[src/rtl/riscv_wb_pkg.sv]
// rtl/riscv_wb_pkg.sv - shared register-file write-back widths, source indices and helpers
package riscv_wb_pkg;

  localparam int REG_ADDR_W = 5;
  localparam int REG_DATA_W = 32;
  localparam int WB_NUM_REQ = 3;

  typedef enum logic [1:0] {
    WB_SRC_ALU = 2'd0,
    WB_SRC_LSU = 2'd1,
    WB_SRC_CSR = 2'd2
  } wb_src_e;

  // Round-robin successor of a source index.
  function automatic int wb_next_idx(input int idx, input int num_req);
    return (idx + 1) % num_req;
  endfunction

endpackage

[src/rtl/wb_rr_grant.sv]
// rtl/wb_rr_grant.sv - combinational round-robin pick: full vector + pointer -> one-hot grant and index
module wb_rr_grant #(
  parameter int NUM_REQ = 3,
  parameter int PTR_W   = 2
) (
  input  logic [NUM_REQ-1:0] full,
  input  logic [PTR_W-1:0]   ptr,
  output logic [NUM_REQ-1:0] grant,
  output logic [PTR_W-1:0]   grant_idx,
  output logic               grant_any
);

  always_comb begin
    int c;
    c         = 0;
    grant     = '0;
    grant_idx = '0;
    grant_any = 1'b0;
    // Scan ptr, ptr+1, ... wrapping; first full buffer wins.
    for (int k = 0; k < NUM_REQ; k++) begin
      c = (int'(ptr) + k) % NUM_REQ;
      if (!grant_any && full[c]) begin
        grant[c]  = 1'b1;
        grant_idx = PTR_W'(c);
        grant_any = 1'b1;
      end
    end
  end

endmodule

[src/rtl/regfile_wb_arbiter.sv]
// rtl/regfile_wb_arbiter.sv - round-robin write-back arbiter for the register file write port (option: WB_BYPASS_EN)
module regfile_wb_arbiter
  import riscv_wb_pkg::*;
#(
  parameter int NUM_REQ = WB_NUM_REQ,
  parameter int DATA_W  = REG_DATA_W,
  parameter int ADDR_W  = REG_ADDR_W
) (
  input  logic                      clk,
  input  logic                      rst,
  input  logic                      wb_stall,
  input  logic [NUM_REQ-1:0]        req_valid,
  output logic [NUM_REQ-1:0]        req_ready,
  input  logic [NUM_REQ*ADDR_W-1:0] req_rd,
  input  logic [NUM_REQ*DATA_W-1:0] req_data,
  output logic                      RegWriteEn,
  output logic [ADDR_W-1:0]         rd,
  output logic [DATA_W-1:0]         data,
`ifdef WB_BYPASS_EN
  input  logic [ADDR_W-1:0]         rs1_addr,
  input  logic [ADDR_W-1:0]         rs2_addr,
  input  logic [DATA_W-1:0]         rf_data_r1,
  input  logic [DATA_W-1:0]         rf_data_r2,
  output logic [DATA_W-1:0]         fwd_data_r1,
  output logic [DATA_W-1:0]         fwd_data_r2,
`endif
  output logic                      busy
);

  localparam int PTR_W = $clog2(NUM_REQ);

  logic [NUM_REQ-1:0] full;
  logic [ADDR_W-1:0]  buf_rd   [NUM_REQ];
  logic [DATA_W-1:0]  buf_data [NUM_REQ];
  logic [PTR_W-1:0]   ptr;

  logic [NUM_REQ-1:0] grant;
  logic [PTR_W-1:0]   grant_idx;
  logic               grant_any;
  logic               do_grant;

  wb_rr_grant #(
    .NUM_REQ (NUM_REQ),
    .PTR_W   (PTR_W)
  ) u_grant (
    .full      (full),
    .ptr       (ptr),
    .grant     (grant),
    .grant_idx (grant_idx),
    .grant_any (grant_any)
  );

  assign do_grant  = grant_any & ~wb_stall;
  assign req_ready = ~full;
  assign busy      = |full;

  always_ff @(posedge clk or negedge rst) begin
    if (!rst) begin
      full       <= '0;
      ptr        <= '0;
      RegWriteEn <= 1'b0;
      rd         <= '0;
      data       <= '0;
      for (int i = 0; i < NUM_REQ; i++) begin
        buf_rd[i]   <= '0;
        buf_data[i] <= '0;
      end
    end else begin
      RegWriteEn <= do_grant;
      if (do_grant) begin
        rd   <= buf_rd[grant_idx];
        data <= buf_data[grant_idx];
        ptr  <= PTR_W'(wb_next_idx(int'(grant_idx), NUM_REQ));
      end
      // Accept requires an empty buffer and drain requires a full one, so they never collide.
      for (int i = 0; i < NUM_REQ; i++) begin
        if (do_grant && grant[i]) begin
          full[i] <= 1'b0;
        end else if (req_valid[i] && !full[i] && (req_rd[i*ADDR_W +: ADDR_W] != '0)) begin
          full[i]     <= 1'b1;
          buf_rd[i]   <= req_rd[i*ADDR_W +: ADDR_W];
          buf_data[i] <= req_data[i*DATA_W +: DATA_W];
        end
      end
    end
  end

`ifdef WB_BYPASS_EN
  // x0 is hardwired zero, so a write to it must never be forwarded.
  assign fwd_data_r1 = (RegWriteEn && (rd == rs1_addr) && (rd != '0)) ? data : rf_data_r1;
  assign fwd_data_r2 = (RegWriteEn && (rd == rs2_addr) && (rd != '0)) ? data : rf_data_r2;
`endif

endmodule

[config.mk]
export PLATFORM = asap7
export DESIGN_NAME = regfile_wb_arbiter
export DESIGN_NICKNAME = d
export VERILOG_FILES = /design/src/rtl/riscv_wb_pkg.sv /design/src/rtl/wb_rr_grant.sv /design/src/rtl/regfile_wb_arbiter.sv
export SDC_FILE = /design/constraint.sdc
export NUM_CORES = 1
export LEC_CHECK = 0
export BUFFER_PORTS_ARGS = -buffer_cell BUFx2_ASAP7_75t_R
export CORE_AREA = 2.5 2.5 16.8 17
export CORNER = WC
export CTS_BUF_LIST = BUFx4_ASAP7_75t_R BUFx8_ASAP7_75t_R BUFx16f_ASAP7_75t_R
export DETAILED_ROUTE_END_ITERATION = 10
export DIE_AREA = 0 0 19.3 19.5
export GPL_TIMING_DRIVEN = 1
export PLACE_DENSITY_LB_ADDON = 0.3
export SETUP_SLACK_MARGIN = 2.0
export SKIP_LAST_GASP = 1
export SYNTH_ARGS = -nofsm -noshare
export SYNTH_HDL_FRONTEND = slang
export SYNTH_SLANG_ARGS = --single-unit
[constraint.sdc]
# times in ps, capacitances in fF
create_clock -name clk -period 400 [get_ports clk]
set_input_delay 120 -clock clk [delete_from_list [all_inputs] [get_ports clk]]
set_output_delay 120 -clock clk [all_outputs]
set_load 0.5 [all_outputs]
==> results of run 1 <==
registers in the layout, indices dropped and copies added, names as in the netlist:
register    cells
ptr             2
buf_rd         15
data           32
buf_data       96
RegWriteEn      1
full            3
rd              5
cell type report:
class / instances / area share [%]
Sequential cell: 154 / 42.1
Clock buffer: 18 / 3.85
Timing Repair Buffer: 303 / 18.1
Tap cell: 104 / 2.19
Multi-Input combinational cell: 320 / 23.8
Clock inverter: 14 / 1.19
Inverter: 123 / 3.90
Tie cell: 154 / 4.86
cells by family after synthesis:
| kind of cell | Yosys count |
|---|---|
| flip-flops | 154 |
| other | 1 |
| buffers and inverters | 166 |
| AND/OR/NAND/NOR | 122 |
| AO/OA/AOI/OAI | 198 |
worst max-delay path, cell delays in order (launching register included):
cell and delay (ps):
DFFASRHQNx1_ASAP7_75t_R 110, AND2x4_ASAP7_75t_R 45, NAND2x2_ASAP7_75t_R 18, BUFx3_ASAP7_75t_R 33
worst max path at each step:
stage,startpoint,end,slack [ps],depth (start not counted)
final,full[1]$_DFFE_PN0P_,busy,-84,3
after global routing,full[1]$_DFFE_PN0P_,busy,-96,3
after CTS,full[1]$_DFFE_PN0P_,busy,-89,3
after detailed placement,req_rd[14],buf_data[12]$_DFFE_PN0P_,-20,6
after global placement,req_rd[14],buf_data[12]$_DFFE_PN0P_,-17,6
after floorplan,req_rd[14],buf_data[3]$_DFFE_PN0P_,3,6
per-layer routing:
metal / part of all wire [%] / track usage [%] / wire, um / up-vias
M7: 0 / 0 / 0 / -
M6: 0 / 0 / 0 / 0
M5: 5.9 / 3.41 / 152 / 0
M4: 14 / 4.04 / 368 / 103
M3: 46 / 14.8 / 1170 / 573
M2: 34 / 17.2 / 871 / 4182
M1: - / - / - / 2816
cells in the mapped netlist, drive strengths merged:
library cell,count
NOR2,36
OR2,1
AOI21,2
AO32,3
AO21,112
NAND2,1
AOI22,1
OR5,3
OR3,3
OAI22,37
AND3,7
AND2,70
AND4,1
INV,123
OA21,4
AO221,37
OA211,2
DFFASRHQN,154
TIEHI,1
BUF,43
repair_timing:
action / 4_1_cts / 5_1_grt
setup buffers: 34 / 29
pin swaps: 1 / 2
cloned: 0 / 2
hold buffers: 39 / 0
resized for setup: 45 / 18
hold endpoints to repair: 83 / 0
setup endpoints to repair: 42 / 114
report_power, final:
group | switching, uW | leakage (uW) | total, uW | internal [uW]
registers | 91.3 | 0.353 | 686 | 594
clock network | 169 | 0.141 | 419 | 250
logic | 323 | 0.887 | 711 | 388
total | 583 | 1.38 | 1820 | 1230
metrics by stage:
step           setup WS (ps)  std cells  hold slack [ps]  utilization [%]  TNS [ps]
3_5_place_dp           -20.3       1054              102             61.2      -206
3_3_place_gp           -17.2       1054             99.0             61.2      -139
6_report               -84.5       1190             8.15             69.3     -1189
5_1_grt                -96.3       1190            0.452             69.3     -1955
2_1_floorplan           3.46        794             91.8                -         0
4_1_cts                -89.1       1159             2.34             67.7     -1538
==> summary.txt, run 1 <==
main combinational cell family by area after synthesis - compound AO/OA/AOI/OAI gates
unrepaired setup endpoints after global routing - true
Filler Cell Count - 1008
clock edge transition at the registers on the reported setup and hold paths - 23 ps
cell depth of the worst hold path - 2
starting utilization of the core area - 50.3%
final setup fails - 80
synth warn - 1
share of layout cells above drive strength 1 - 38.6%
class of the tightest hold or removal check - in -> reg
final hold violations - 0
cell area after placement - 122 um2
number of antenna diodes - 0
worst reg2reg startpoint - full[0]$_DFFE_PN0P_
estimated wirelength of the detail-placed design - 1840 um
Unique masters post-synth - 25
max-slew violation count - 0
number of buffers inserted by port buffering - 158
Worst setup EP type - primary output
Synth Area per Inst - 0.157 um2
later-pin clock latency in the skew report - 158 ps
fraction of the mapped netlist area in compound gates - 21.8%
slew at the pin closest to its max-slew limit - 159 ps
most area-hungry cell type in the Yosys netlist - DFFASRHQNx1_ASAP7_75t_R
post-DR vias/cell - 6.45
total number of H-tree levels - 4
Max Root-Sink Buffers - 2
Area Growth Syn to Fin - 37.7%
count of vias placed by the detailed router - 7674
reg-to-reg slack, setup - -6 ps
die area - 376 um2
top cell type's share of synthesized area - 58.0%
remaining routing DRC violations - 0
number of cells produced by synthesis - 641
upper clock frequency limit - 2060 MHz
vertical extent of the die - 19.5 um
depth of the worst register-to-register path - 5
number of storage elements in the synthesis netlist - 154
initial detailed-routing violation count - 267
Static Leak - 1.38 uW
summed instance area of the synthesized netlist - 101 um2
Crit path required time - 280 ps
violations in the final reports - negative setup slack
first-pass GRT wire length - 3790 um
row cnt - 52
worst min-delay path startpoint - req_valid[1]
time the final worst path needs with I/O delays and setup - 484 ps
Critical R2R Capture - data[25]$_DFFE_PN0P_
TritonCTS buffer count - 17
register cell area after layout - 58.4 um2
vias in the first global route - 6874
clk sink count - 154
post-layout total power - 1820 uW
area of the core - 200 um2
fin worst setup slack - -84.5 ps
horizontal die dimension - 19.3 um
status - finished with violations
pin count of the biggest net entering global routing - 51
top fanout value on the critical path - 3
remaining antenna violation count after routing - 0
max-cap violation count - 0
share of the synthesized netlist area taken by xor and xnor gates - 0%
Peak supply drop - 0.00448 V
area of combinational cells with multiple inputs - 33.1 um2
max-slew headroom at the worst pin - 50.4%
CTS tree - done
commonest non-fill, non-tap cell in the layout - BUFx2_ASAP7_75t_R
simple-gate portion of the synthesized area - 10.9%
sort of element at the start of the critical path - flip-flop
portion of the clock cycle consumed by the worst path in the final layout - 121%
GPL Wtd Cong - 0.554
net total in the final layout - 1190
finished layout cell area - 139 um2
I/O pin cnt - 159
gr usage total - 7.98%
Pwr per Cell Area - 13100 nW/um2
routed wire length per instance - 2.15 um
dominant cells by area after synthesis - DFFASRHQNx1_ASAP7_75t_R, AO21x1_ASAP7_75t_R, AND2x2_ASAP7_75t_R
Hold Path End - buf_rd[6]$_DFFE_PN0P_
iteration count of the initial detailed-routing pass - 4
Worst Path Class, Setup - reg -> out
Root Driver - BUFx4_ASAP7_75t_R
Worst Clk Skew - 11.4 ps
synthesized-area fraction occupied by adder cells - 0%
endpoint arrival time on the critical path - 364 ps
highest-count cells in the layout ignoring fill and taps - BUFx2_ASAP7_75t_R, DFFASRHQNx1_ASAP7_75t_R, TIEHIx1_ASAP7_75t_R
overflow left after global routing - 0
total wire length - 2560 um
share of the yosys chip area belonging to registers - 58.0%
Power figures use the tool's default switching activity.
==> run 2: changes to the inputs <==
--- a/config.mk
+++ b/config.mk
@@ -6,11 +6,13 @@
 export NUM_CORES = 1
 export LEC_CHECK = 0
 export BUFFER_PORTS_ARGS = -buffer_cell BUFx2_ASAP7_75t_R
-export CORE_AREA = 2.5 2.5 16.8 17
+export CELL_PAD_IN_SITES_DETAIL_PLACEMENT = 0
+export CELL_PAD_IN_SITES_GLOBAL_PLACEMENT = 1
+export CORE_AREA = 2.5 2.5 18.3 18.5
 export CORNER = WC
 export CTS_BUF_LIST = BUFx4_ASAP7_75t_R BUFx8_ASAP7_75t_R BUFx16f_ASAP7_75t_R
 export DETAILED_ROUTE_END_ITERATION = 10
-export DIE_AREA = 0 0 19.3 19.5
+export DIE_AREA = 0 0 20.8 21
 export GPL_TIMING_DRIVEN = 1
 export PLACE_DENSITY_LB_ADDON = 0.3
 export SETUP_SLACK_MARGIN = 2.0
==> summary.txt, run 2 (synthesized netlist as in run 1, its figures left out) <==
TritonCTS buffer count - 17 (unchanged)
Critical R2R Capture - data[7]$_DFFE_PN0P_
max-cap violation count - 0 (unchanged)
row cnt - 58 (+12%)
M3 WL post-DR - 1180 um (+0.94%)
top fanout value on the critical path - 2 (-1)
Root Driver - BUFx4_ASAP7_75t_R
clk sink count - 154 (unchanged)
post-DR vias/cell - 6.34 (-1.7%)
Area Growth Syn to Fin - 38.5%
commonest non-fill, non-tap cell in the layout - BUFx2_ASAP7_75t_R
horizontal die dimension - 20.8 um (+7.8%)
sum of routed wire segments on M2 - 943 um (+8.3%)
post-layout total power - 1810 uW (-0.23%)
initial detailed-routing violation count - 238 (-11%)
share of layout cells above drive strength 1 - 38.8% (+0.17 points)
upper clock frequency limit - 2060 MHz (about the same)
routed wire length per instance - 2.17 um (+0.91%)
Max Root-Sink Buffers - 2 (unchanged)
Worst setup EP type - primary output
Top reg by flops - buf_data
total wire length - 2620 um (+2.2%)
final hold violations - 0 (unchanged)
max-slew headroom at the worst pin - 44.0% (-6.4 points)
area of the core - 246 um2 (+23%)
accumulated negative setup slack - -2834 ps (-1645 ps)
max-slew violation count - 0 (unchanged)
remaining antenna violation count after routing - 0 (unchanged)
slew at the pin closest to its max-slew limit - 179 ps (+20.4 ps)
vertical extent of the die - 21 um (+7.7%)
starting utilization of the core area - 40.9% (-9.4 points)
Peak supply drop - 0.00450 V (+0.63%)
net total in the final layout - 1195 (+0.42%)
Pwr per Cell Area - 13000 nW/um2 (-0.80%)
CTS tree - done
first-pass GRT wire length - 3860 um (+1.8%)
Static Leak - 1.39 uW (+0.69%)
sort of element at the start of the critical path - flip-flop
vias in the first global route - 6867 (-0.10%)
number of buffers inserted by port buffering - 158 (unchanged)
finished layout cell area - 139 um2 (+0.58%)
depth of the worst register-to-register path - 10 (+5)
iteration count of the initial detailed-routing pass - 4 (unchanged)
clock edge transition at the registers on the reported setup and hold paths - 21 ps (about the same)
status - finished with violations
total number of H-tree levels - 4 (unchanged)
Worst Path Class, Setup - reg -> out
I/O pin cnt - 159 (unchanged)
endpoint arrival time on the critical path - 365 ps (about the same)
remaining routing DRC violations - 0 (unchanged)
fin worst setup slack - -85.0 ps (-0.483 ps)
Regs by FF count - buf_data x96, data x32, buf_rd x15
GPL Wtd Cong - 0.552 (-0.51%)
Filler Cell Count - 1342 (+33%)
estimated wirelength of the detail-placed design - 1880 um (+2.2%)
number of antenna diodes - 0 (unchanged)
reg-to-reg slack, setup - -69 ps (-63 ps)
Worst Clk Skew - 18.8 ps (+7.35 ps)
portion of the clock cycle consumed by the worst path in the final layout - 121% (about the same)
violations in the final reports - negative setup slack
highest-count cells in the layout ignoring fill and taps - BUFx2_ASAP7_75t_R, DFFASRHQNx1_ASAP7_75t_R, TIEHIx1_ASAP7_75t_R
final setup fails - 80 (unchanged)
time the final worst path needs with I/O delays and setup - 485 ps (+0.483 ps)
Setup WS pre-CTS - -17.5 ps (+2.77 ps)
worst reg2reg startpoint - full[1]$_DFFE_PN0P_
length of routed M4 wiring - 350 um (-4.9%)
cell area after placement - 123 um2 (+0.71%)
overflow left after global routing - 0 (unchanged)
gr usage total - 7.05% (-0.93 points)
count of vias placed by the detailed router - 7635 (-0.51%)
unrepaired setup endpoints after global routing - true
pin count of the biggest net entering global routing - 55 (+7.8%)
later-pin clock latency in the skew report - 164 ps (+6 ps)
die area - 437 um2 (+16%)
Worst Setup SP - full[1]$_DFFE_PN0P_
class of the tightest hold or removal check - in -> reg
Crit path required time - 280 ps (about the same)
number of flip-flops under the largest register name - 96 (unchanged)
capture point of the critical path - busy
post-layout util - 56.7% (-13 points)
[run 2: cell types whose count changed in the layout (fill, tap and decap cells not counted), moves of 2 or more]
cell / delta
BUFx4_ASAP7_75t_R: -2
INVx2_ASAP7_75t_R: +4
INVx6_ASAP7_75t_R: -3
INVx5_ASAP7_75t_R: -4
INVx3_ASAP7_75t_R: +2
BUFx12f_ASAP7_75t_R: +3
BUFx3_ASAP7_75t_R: +2
BUFx2_ASAP7_75t_R: +2
[run 2: through the flow]
stage	hold WS [ps]	std cells
floorplan	91.8	794
global placement	100	1072
detailed placement	101	1072
CTS	2.33	1172
global route	1.05	1205
finish	8.96	1205
[run 2: cell type report]
| type | instances | area [um2] | share of cell area, % |
|---|---|---|---|
| Sequential cell | 154 | 58.4 | 41.9 |
| Multi-Input combinational cell | 320 | 33.0 | 23.6 |
| Timing Repair Buffer | 308 | 26.0 | 18.6 |
| Tie cell | 154 | 6.74 | 4.83 |
| Clock buffer | 19 | 5.51 | 3.95 |
| Inverter | 123 | 5.42 | 3.89 |
| Tap cell | 116 | 3.38 | 2.43 |
| Clock inverter | 11 | 1.09 | 0.784 |
[run 2: how the worst min path moves through the flow]
stage,cells after the start,slack [ps],to,from
after detailed placement,2,101,buf_rd[11]$_DFFE_PN0P_,buf_rd[11]$_DFFE_PN0P_
final,2,9,buf_rd[6]$_DFFE_PN0P_,req_valid[1]
after global routing,2,1,buf_rd[6]$_DFFE_PN0P_,req_valid[1]
after global placement,2,100,buf_rd[11]$_DFFE_PN0P_,buf_rd[11]$_DFFE_PN0P_
after floorplan,0,92,RegWriteEn$_DFF_PN0_,rst
after CTS,2,2,RegWriteEn$_DFF_PN0_,rst
[run 2: timing repair]
item                       in CTS  in global routing
cloned                          0                  7
setup buffers                  34                 24
hold buffers                   37                  2
resized for setup              41                 31
setup endpoints to repair      42                 81
pin swaps                       1                  2
hold endpoints to repair       82                  9
[run 2: metal layers]
layer / vias to the layer above / share of wire (%) / GRT usage [%]
M6: 0 / 0 / 0
M3: 494 / 45 / 12.9
M4: 106 / 13 / 3.69
M2: 4209 / 36 / 15.4
M7: - / 0 / 0
M1: 2824 / - / -
M5: 2 / 5.5 / 2.76
[run 2: power breakdown]
group	switching (uW)	leakage [uW]	internal [uW]
Combinational	326	0.904	399
Sequential	88.3	0.353	595
Clock	154	0.133	250
[run 2: worst max-delay path, cell delays in order (launching register included)]
cell	delay (ps)
DFFASRHQNx1_ASAP7_75t_R	94
BUFx3_ASAP7_75t_R	40
AND2x4_ASAP7_75t_R	31
NAND2x2_ASAP7_75t_R	17
BUFx3_ASAP7_75t_R	27
==> run 3: changes to the inputs <==
--- a/config.mk
+++ b/config.mk
@@ -6,15 +6,16 @@
 export NUM_CORES = 1
 export LEC_CHECK = 0
 export BUFFER_PORTS_ARGS = -buffer_cell BUFx2_ASAP7_75t_R
-export CELL_PAD_IN_SITES_DETAIL_PLACEMENT = 0
-export CELL_PAD_IN_SITES_GLOBAL_PLACEMENT = 1
-export CORE_AREA = 2.5 2.5 18.3 18.5
+export CELL_PAD_IN_SITES_DETAIL_PLACEMENT = 2
+export CELL_PAD_IN_SITES_GLOBAL_PLACEMENT = 2
+export CORE_AREA = 2.5 2.5 19.9 20.1
 export CORNER = WC
 export CTS_BUF_LIST = BUFx4_ASAP7_75t_R BUFx8_ASAP7_75t_R BUFx16f_ASAP7_75t_R
+export CTS_CLUSTER_SIZE = 20
 export DETAILED_ROUTE_END_ITERATION = 10
-export DIE_AREA = 0 0 20.8 21
+export DIE_AREA = 0 0 22.4 22.6
 export GPL_TIMING_DRIVEN = 1
-export PLACE_DENSITY_LB_ADDON = 0.3
+export PLACE_DENSITY_LB_ADDON = 0.1
 export SETUP_SLACK_MARGIN = 2.0
 export SKIP_LAST_GASP = 1
 export SYNTH_ARGS = -nofsm -noshare
==> summary.txt, run 3 (synthesized netlist as in run 1, its figures left out) <==
post-layout util - 46.3% (-10 points)
initial detailed-routing violation count - 198 (-17%)
Filler Cell Count - 1948 (+45%)
first-pass GRT wire length - 4570 um (+18%)
share of layout cells above drive strength 1 - 38.0% (-0.72 points)
Worst setup EP type - primary output
estimated wirelength of the detail-placed design - 2260 um (+20%)
Top reg by flops - buf_data
violations in the final reports - negative setup slack
commonest non-fill, non-tap cell in the layout - BUFx2_ASAP7_75t_R
clk sink count - 154 (unchanged)
routed wire length per instance - 2.60 um (+19%)
cell area after placement - 123 um2 (-0.15%)
finished layout cell area - 139 um2 (-0.65%)
switching power summed over all nets - 583 uW (+2.6%)
register cell area after layout - 58.4 um2 (unchanged)
switching portion of total power - 32.1% (+0.74 points)
unrepaired setup endpoints after global routing - true
portion of the clock cycle consumed by the worst path in the final layout - 119% (-1.8 points)
number of antenna diodes - 0 (unchanged)
top cell family by delay on the critical path - flip-flops
Regs by FF count - buf_data x96, data x32, buf_rd x15
horizontal die dimension - 22.4 um (+7.7%)
sum of routed wire segments on M2 - 1120 um (+19%)
remaining antenna violation count after routing - 0 (unchanged)
endpoint arrival time on the critical path - 358 ps (-7 ps)
max-slew violation count - 0 (unchanged)
final setup fails - 79 (-1.3%)
length of routed M4 wiring - 267 um (-24%)
Root Driver - BUFx4_ASAP7_75t_R
fin worst setup slack - -77.7 ps (+7.24 ps)
vertical extent of the die - 22.6 um (+7.6%)
pin count of the biggest net entering global routing - 49 (-11%)
status - finished with violations
sequential fraction of design power - 37.8% (about the same)
dpl cells - 1078 (+0.56%)
vias in the first global route - 7721 (+12%)
area of combinational cells with multiple inputs - 33.1 um2 (+0.22%)
Area Growth Syn to Fin - 37.6%
Static Leak - 1.36 uW (-2.1%)
highest-count cells in the layout ignoring fill and taps - BUFx2_ASAP7_75t_R, DFFASRHQNx1_ASAP7_75t_R, TIEHIx1_ASAP7_75t_R
upper clock frequency limit - 2090 MHz (+1.5%)
starting utilization of the core area - 33.6% (-7.3 points)
gr usage total - 7.29% (+0.24 points)
top fanout value on the critical path - 3 (+1)
post-DR vias/cell - 6.44 (+1.6%)
row cnt - 64 (+10%)
sequence of cells on the critical path - AND2x4 -> NAND2x2 -> BUFx3
iteration count of the initial detailed-routing pass - 4 (unchanged)
clock share of power - 22.7% (+0.4 points)
count of vias placed by the detailed router - 7763 (+1.7%)
number of buffers inserted by port buffering - 158 (unchanged)
slowest library cell on the worst path - DFFASRHQNx1_ASAP7_75t_R
accumulated negative setup slack - -1583 ps (+1251 ps)
Worst Clk Skew - 11.0 ps (-7.73 ps)
max-slew headroom at the worst pin - 48.1% (+4.1 points)
overflow left after global routing - 0 (unchanged)
TritonCTS buffer count - 17 (unchanged)
CTS tree - done
remaining routing DRC violations - 0 (unchanged)
later-pin clock latency in the skew report - 159 ps (-5 ps)
sort of element at the start of the critical path - flip-flop
CP bufs+invs - 1 (-1)
Pint - 1230 uW (-0.81%)
combinational group share of total power - 39.5% (-0.5 points)
total wire length - 3130 um (+20%)
total number of H-tree levels - 4 (unchanged)
net total in the final layout - 1183 (-1.0%)
M3 WL post-DR - 1600 um (+35%)
I/O pin cnt - 159 (unchanged)
die area - 506 um2 (+16%)
Peak supply drop - 0.00433 V (-3.8%)
number of flip-flops under the largest register name - 96 (unchanged)
max-cap violation count - 0 (unchanged)
slew at the pin closest to its max-slew limit - 166 ps (-13.2 ps)
clock edge transition at the registers on the reported setup and hold paths - 23 ps (about the same)
class of the tightest hold or removal check - in -> reg
CP peak stage delay - 105 ps (+12 ps)
Setup WS pre-CTS - -29.0 ps (-11.5 ps)
Worst Path Class, Setup - reg -> out
Crit path required time - 280 ps (about the same)
number of non-filler instances in the completed layout - 1206 (+0.083%)
final hold violations - 0 (unchanged)
Max Root-Sink Buffers - 2 (unchanged)
Pwr per Cell Area - 13100 nW/um2 (+0.92%)
time the final worst path needs with I/O delays and setup - 478 ps (-7.24 ps)
area of the core - 300 um2 (+22%)
GPL Wtd Cong - 0.536 (-2.9%)
## run 3: final cells by class
type | instances | area share (%)
clock inverter | 11 | 0.768
clock buffer | 20 | 4.10
multi-input combinational | 320 | 23.9
tie | 154 | 4.86
tap | 128 | 2.69
timing repair buffer | 296 | 17.7
inverter | 123 | 3.91
sequential | 154 | 42.1
## run 3: final timing paths
path,start,to,slack (ps),cells after the start
setup / recovery,full[1]$_DFFE_PN0P_,busy,-78,3
hold / removal,req_data[2],buf_data[66]$_DFFE_PN0P_,15,3
setup reg to reg,full[1]$_DFFE_PN0P_,data[31]$_DFFE_PN0P_,-21,8
hold reg to reg,buf_data[85]$_DFFE_PN0P_,data[21]$_DFFE_PN0P_,96,2
max in group asynchronous,rst,buf_data[74]$_DFFE_PN0P_,223,4
min in group asynchronous,rst,data[21]$_DFFE_PN0P_,20,3
## run 3: repair_timing
item | CTS | global route
resized for setup | 46 | 17
pin swaps | 1 | 0
setup endpoints to repair | 42 | 113
cloned | 0 | 3
setup buffers | 33 | 20
endpoints found under the hold margin | 78 | 2
hold buffers | 39 | 2
## run 3: power groups by stage
stage	registers [uW]	clock network, uW	logic, uW
6_report	687	412	718
5_1_grt	697	430	763
4_1_cts	690	417	686
3_5_place_dp	703	0	616
3_3_place_gp	701	0	602
2_1_floorplan	685	0	468
## run 3: worst reg2reg max path, stage by stage (launching register included)
cell,delay (ps)
DFFASRHQNx1_ASAP7_75t_R,99
BUFx2_ASAP7_75t_R,42
INVx1_ASAP7_75t_R,17
OR3x1_ASAP7_75t_R,47
AO21x2_ASAP7_75t_R,50
BUFx6f_ASAP7_75t_R,34
BUFx6f_ASAP7_75t_R,35
OAI22x1_ASAP7_75t_R,26
AO221x1_ASAP7_75t_R,37
## run 3: per-stage QoR
step           hold slack (ps)  total power (uW)
6_report                  15.0              1820
5_1_grt                   6.34              1890
4_1_cts                   1.72              1790
3_5_place_dp               102              1320
3_3_place_gp               101              1300
2_1_floorplan             91.8              1150
## run 3: layer usage
layer	global-route usage [%]	part of all wire, %	vias up
M1	-	-	2801
M2	14.4	36	4482
M3	15.4	51	375
M4	3.18	8.5	103
M5	2.41	4.8	2
M6	0	0	0
M7	0	0	-
